[src/rtl/result_writeback_pkg.sv]
`default_nettype none
// +----------------------------------------------------------------------+
// | result_writeback_pkg : FSM encoding and solution-vector size helpers |
// | Rev 1.0                                                              |
// +----------------------------------------------------------------------+
package result_writeback_pkg;

  typedef enum logic [1:0] {
    ST_IDLE = 2'd0,
    ST_RUN  = 2'd1,
    ST_DONE = 2'd2
  } wb_state_t;

  function automatic int calc_total_elems(input int clusters, input int eqs);
    return clusters * eqs;
  endfunction

  function automatic int calc_total_words(input int elems, input int units);
    return (elems + units - 1) / units;
  endfunction

  // Number of populated lanes in the final (possibly partial) word.
  function automatic int calc_last_lanes(input int elems, input int units);
    return elems - (calc_total_words(elems, units) - 1) * units;
  endfunction

endpackage
`default_nettype wire

[src/rtl/result_fifo2.sv]
`default_nettype none
// +----------------------------------------------------------------------+
// | result_fifo2 : two-entry registered FIFO for ALU result beats        |
// | Rev 1.0                                                              |
// +----------------------------------------------------------------------+
module result_fifo2 #(
  parameter int WIDTH = 256
) (
  input  logic             clk,
  input  logic             rst,
  input  logic             i_push,
  input  logic [WIDTH-1:0] i_wdata,
  input  logic             i_pop,
  output logic [WIDTH-1:0] o_rdata,
  output logic             o_full,
  output logic             o_empty
);

  logic [WIDTH-1:0] r_mem [2];
  logic             r_wr_ptr;
  logic             r_rd_ptr;
  logic [1:0]       r_count;
  logic             w_push;
  logic             w_pop;

  assign w_push  = i_push && !o_full;
  assign w_pop   = i_pop && !o_empty;
  assign o_full  = (r_count == 2'd2);
  assign o_empty = (r_count == 2'd0);
  assign o_rdata = r_mem[r_rd_ptr];

  // Storage needs no reset: the count alone defines which entries are live.
  always_ff @(posedge clk) begin
    if (w_push) begin
      r_mem[r_wr_ptr] <= i_wdata;
    end
  end

  always_ff @(posedge clk) begin
    if (rst) begin
      r_wr_ptr <= 1'b0;
      r_rd_ptr <= 1'b0;
      r_count  <= 2'd0;
    end else begin
      if (w_push) r_wr_ptr <= ~r_wr_ptr;
      if (w_pop)  r_rd_ptr <= ~r_rd_ptr;
      case ({w_push, w_pop})
        2'b10:   r_count <= r_count + 2'd1;
        2'b01:   r_count <= r_count - 2'd1;
        default: r_count <= r_count;
      endcase
    end
  end

endmodule
`default_nettype wire

[src/rtl/result_writeback.sv]
`default_nettype none
// +----------------------------------------------------------------------+
// | result_writeback : streams ALU result beats into the solution memory |
// | Rev 1.0                                                              |
// +----------------------------------------------------------------------+
module result_writeback
  import result_writeback_pkg::*;
#(
  parameter int number_of_clusters              = 40,
  parameter int number_of_equations_per_cluster = 19,
  parameter int element_width                   = 32,
  parameter int no_of_units                     = 8,
  parameter int memories_address_width          = 20,
  parameter int base_address                    = 0
) (
  input  logic                                   clk,
  input  logic                                   reset,
  input  logic                                   start,
  input  logic                                   in_valid,
  input  logic [no_of_units*element_width-1:0]   in_data,
  output logic                                   in_ready,
  input  logic                                   mem_ready,
  output logic                                   mem_we,
  output logic [memories_address_width-1:0]      mem_addr,
  output logic [no_of_units*element_width-1:0]   mem_wdata,
  output logic [no_of_units-1:0]                 mem_lane_en,
  output logic                                   busy,
  output logic                                   finish,
  output logic [31:0]                            words_written
);

  localparam int C_DATA_W      = no_of_units * element_width;
  localparam int C_TOTAL_ELEMS = calc_total_elems(number_of_clusters, number_of_equations_per_cluster);
  localparam int C_TOTAL_WORDS = calc_total_words(C_TOTAL_ELEMS, no_of_units);
  localparam int C_LAST_LANES  = calc_last_lanes(C_TOTAL_ELEMS, no_of_units);

  localparam logic [31:0] C_TOTAL_WORDS32 = 32'(C_TOTAL_WORDS);
  localparam logic [31:0] C_LAST_WORD32   = 32'(C_TOTAL_WORDS - 1);
  localparam logic [memories_address_width-1:0] C_BASE_ADDR =
    memories_address_width'(base_address);
  localparam logic [no_of_units-1:0] C_ALL_LANES  = '1;
  localparam logic [no_of_units-1:0] C_LAST_LANES_EN = C_ALL_LANES >> (no_of_units - C_LAST_LANES);

  wb_state_t          r_state;
  wb_state_t          w_state_nxt;
  logic [31:0]        r_words_written;
  logic [31:0]        r_accept_cnt;
  logic               w_fifo_full;
  logic               w_fifo_empty;
  logic               w_push;
  logic               w_pop;
  logic               w_last_word;
  logic [C_DATA_W-1:0] w_fifo_head;
  logic [C_DATA_W-1:0] w_last_keep;

  result_fifo2 #(
    .WIDTH (C_DATA_W)
  ) u_fifo (
    .clk     (clk),
    .rst     (reset),
    .i_push  (w_push),
    .i_wdata (in_data),
    .i_pop   (w_pop),
    .o_rdata (w_fifo_head),
    .o_full  (w_fifo_full),
    .o_empty (w_fifo_empty)
  );

  // Lanes past the end of the vector are blanked on the final word.
  for (genvar l = 0; l < no_of_units; l++) begin : g_last_keep
    assign w_last_keep[l*element_width +: element_width] = {element_width{C_LAST_LANES_EN[l]}};
  end

  assign in_ready    = (r_state == ST_RUN) && !w_fifo_full && (r_accept_cnt < C_TOTAL_WORDS32);
  assign w_push      = in_valid && in_ready;
  assign mem_we      = !w_fifo_empty;
  assign w_pop       = mem_we && mem_ready;
  assign w_last_word = (r_words_written == C_LAST_WORD32);

  assign mem_addr    = C_BASE_ADDR + r_words_written[memories_address_width-1:0];
  assign mem_wdata   = w_last_word ? (w_fifo_head & w_last_keep) : w_fifo_head;
  assign mem_lane_en = !mem_we ? '0 : (w_last_word ? C_LAST_LANES_EN : C_ALL_LANES);

  assign busy          = (r_state == ST_RUN);
  assign finish        = (r_state == ST_DONE);
  assign words_written = r_words_written;

  always_comb begin
    w_state_nxt = r_state;
    case (r_state)
      ST_IDLE: if (start) w_state_nxt = ST_RUN;
      ST_RUN:  if (w_pop && w_last_word) w_state_nxt = ST_DONE;
      ST_DONE: w_state_nxt = ST_IDLE;
      default: w_state_nxt = ST_IDLE;
    endcase
  end

  always_ff @(posedge clk) begin
    if (reset) begin
      r_state         <= ST_IDLE;
      r_words_written <= 32'd0;
      r_accept_cnt    <= 32'd0;
    end else begin
      r_state <= w_state_nxt;
      if (r_state == ST_IDLE && start) begin
        r_words_written <= 32'd0;
        r_accept_cnt    <= 32'd0;
      end else begin
        if (w_push) r_accept_cnt    <= r_accept_cnt + 32'd1;
        if (w_pop)  r_words_written <= r_words_written + 32'd1;
      end
    end
  end

endmodule
`default_nettype wire

[config.mk]
export PLATFORM = asap7
export DESIGN_NAME = result_writeback
export DESIGN_NICKNAME = d
export VERILOG_FILES = /design/src/rtl/result_writeback_pkg.sv /design/src/rtl/result_fifo2.sv /design/src/rtl/result_writeback.sv
export SDC_FILE = /design/constraint.sdc
export NUM_CORES = 1
export LEC_CHECK = 0
export BUFFER_PORTS_ARGS = -buffer_cell BUFx2_ASAP7_75t_R
export CAP_MARGIN = 20
export CORE_ASPECT_RATIO = 1.75
export CORE_MARGIN = 2.5
export CORE_UTILIZATION = 51
export CORNER = TC
export DETAILED_ROUTE_END_ITERATION = 16
export PLACE_DENSITY = 0.78
export SLEW_MARGIN = 20
export SYNTH_ARGS = -nofsm -noshare
export SYNTH_HDL_FRONTEND = slang
export SYNTH_SLANG_ARGS = --single-unit
[constraint.sdc]
# times in ps, capacitances in fF
create_clock -name clk -period 325 [get_ports clk]
set_input_delay 32.5 -clock clk [delete_from_list [all_inputs] [get_ports clk]]
set_output_delay 32.5 -clock clk [all_outputs]
set_load 2 [all_outputs]
==> results.toml <==
[clock_network]
cts_tree = "built"
clkLatencyLatePin_ps = 102
cts_buffers = 28
root_buffer = "BUFx8"
clk_pin_slew_ps = 22
clkSinkCount = 583
htreeDepth = 1
cts.path.max_buffers = 3

[global_route]
grt.total_usage_pct = 12.4
grt.busiest_layer = "M3"
grt_use_m3_pct = 25.3
groute.layer.m4.usage_pct = 7.19
grt_max_degree = 78
use_m2_pct = 25.0
gr-total-overflow = 0
grt_pass1_vias = 31000
grt_pass1_wl_mm = 17.2

[status]
failed_checks = "setup timing"
status = "complete, but fails checks"

[detailed_routing]
wl_m3_mm = 6.03
vias_per_cell = 7.04
firstDrtPassIters = 5
wirelength_mm = 12.4
drc_errors = 0
ant_nets = 0
wl_per_cell_um = 2.51
vias = 34800
drt-initial-drc-count = 783
wl_m4_mm = 2.16
wl_m2_mm = 3.74

[sta]
finalCriticalPeriod_ps = 375
finalSetupViolCount = 723
max_slew_margin_pct = 52.7
fin_skew_ps = 10.8
drv_slew = 0
finalSetupTns_ps = -16381
fin_crit_sh_pct = 115
setup_slack_ps = -50.3
hold-worst-slack_ps = 4.39
fmax_ghz = 2.66
worstMarginPinSlew_ps = 151
hold_viol = 0
rsz0062_at_grt = "yes"

[layout]
final_nets = 4926
fin_util_pct = 70.8
fillCellCount = 2888
area_growth_pct = 37.0
antenna_cells = 0
finalNonFillerCells = 4950
drive_gt1_share_pct = 56.4

[synth]
syn_inst = 3176
synth.largest_area_cell = "DFFHQNx1"
postSynthAreaPerCell_um2 = 0.121
async_reset_ff_share_pct = 0
synth_seq_cells = 583
syn_nets = 3437
synth_ff_type = "DFFHQNx1"
synth_top_area_share_pct = 44.3
yosysWarningCount = 1
yosysUniqueCellTypes = 33
synth_area_um2 = 384
synthTopCellsByCount = "OA21x2, DFFHQNx1, INVx1"
synth_area_leaders = "DFFHQNx1, OA21x2, AO21x1"
synth_most_common_cell = "OA21x2"
yosysSeqAreaShare_pct = 44.3

[worst_setup_path]
path_class = "flop to primary output"
rrSetupSlack_ps = -47
required_ps = 293
end_kind = "primary output"
path_max_fanout = 23
start_kind = "flop"
crit_arrival_ps = 343

[placed_design]
dp_cells = 3901
hpwl_mm = 7.42
place_congestion = 0.566
io_buffers = 580

[worst_hold_path]
hold_path.class = "input pin to flop"

[floorplanning]
start_util_pct = 51.7
ios = 581
num_rows = 133
die_x_um = 25.7
dieArea_um2 = 1060
dieHeight_um = 41.3
core_area_um2 = 743

[pwr]
ir_drop_uv = 8680
finalPower_mw = 8.08
total_leakage_power_nw = 484
power_density_nw_per_um2 = 15400

[job]
cap_violations = 0
==> flip-flops by register name, indices dropped and copies added (netlist names), named ones only <==
| signal | count |
|---|---|
| u_fifo.r_wr_ptr | 1 |
| r_accept_cnt | 32 |
| r_state | 2 |
| words_written | 32 |
| u_fifo.r_mem | 512 |
| u_fifo.r_rd_ptr | 1 |
| u_fifo.r_count | 2 |
==> layout make-up <==
cell class                      count  area [µm²]  share of cell area [%]
Sequential cell                   583         170                    32.3
Inverter                          561        24.5                    4.67
Tap cell                          266        7.76                    1.48
Multi-Input combinational cell   1762         171                    32.6
Clock inverter                      6        1.01                   0.191
Timing Repair Buffer             1729         140                    26.7
Clock buffer                       43        10.9                    2.07
==> power breakdown <==
part | internal, mW | switching, mW | total, mW
logic | 1.88 | 1.38 | 3.26
registers | 3.10 | 0.284 | 3.38
clock network | 0.704 | 0.738 | 1.44
==> worst max-delay path, cell delays in order, from the launching register on <==
cell and delay [ps]:
DFFHQNx3 78, BUFx12f 28, BUFx3 25, BUFx16f 25
NAND2x1 20, OA21x2 23, BUFx2 21
==> layer usage <==
metal	vias up	share of wire (%)
M2	18200	30
M1	13200	-
M3	3088	49
M6	0	0.032
M7	-	0
M4	367	17
M5	8	4.0
==> per-stage QoR <==
stage | area [µm²] | setup WS, ps
global placement | 430 | 2.45
CTS | 507 | -43.0
floorplan | 384 | 9.77
finish | 526 | -50.3
global route | 526 | -60.8
detailed placement | 430 | 1.46
==> timing repair <==
| item | in CTS | in global routing |
|---|---|---|
| pin swaps | 5 | 7 |
| hold buffers | 795 | 166 |
| gates cloned | 7 | 13 |
| setup endpoints to repair | 316 | 778 |
| hold endpoints to repair | 527 | 133 |
| gates resized for setup | 103 | 109 |
| setup buffers | 13 | 6 |
==> final timing paths <==
| path | end | cells after the start | from |
|---|---|---|---|
| hold / removal | u_fifo.r_mem[1][124] | 5 | in_data[124] |
| hold reg to reg | r_accept_cnt[25] | 1 | r_accept_cnt[25] |
| setup reg to reg | u_fifo.r_mem[0][62] | 7 | r_accept_cnt[18] |
| setup / recovery | mem_wdata[95] | 6 | flop |
==> layout by cell type, fill, tap and decap left out, types with 30 or more instances in the layout <==
master    instances
BUFx6f           80
BUFx16f          30
BUFx3           129
NAND2x2          41
NOR2x1           32
AO21x1          518
BUFx2          1491
INVx1           561
NAND2x1         227
DFFHQNx1        582
OA21x2          771
==> kinds of logic after synthesis <==
family	after synthesis	synth area share [%]
AOI/OAI and AO/OA	1314	33.2
buffers and inverters	831	11.7
xor gates and xnor gates	11	0.464
DFF	583	44.3
and+or+nand+nor	437	10.3
(Power assumes the default switching activity.)
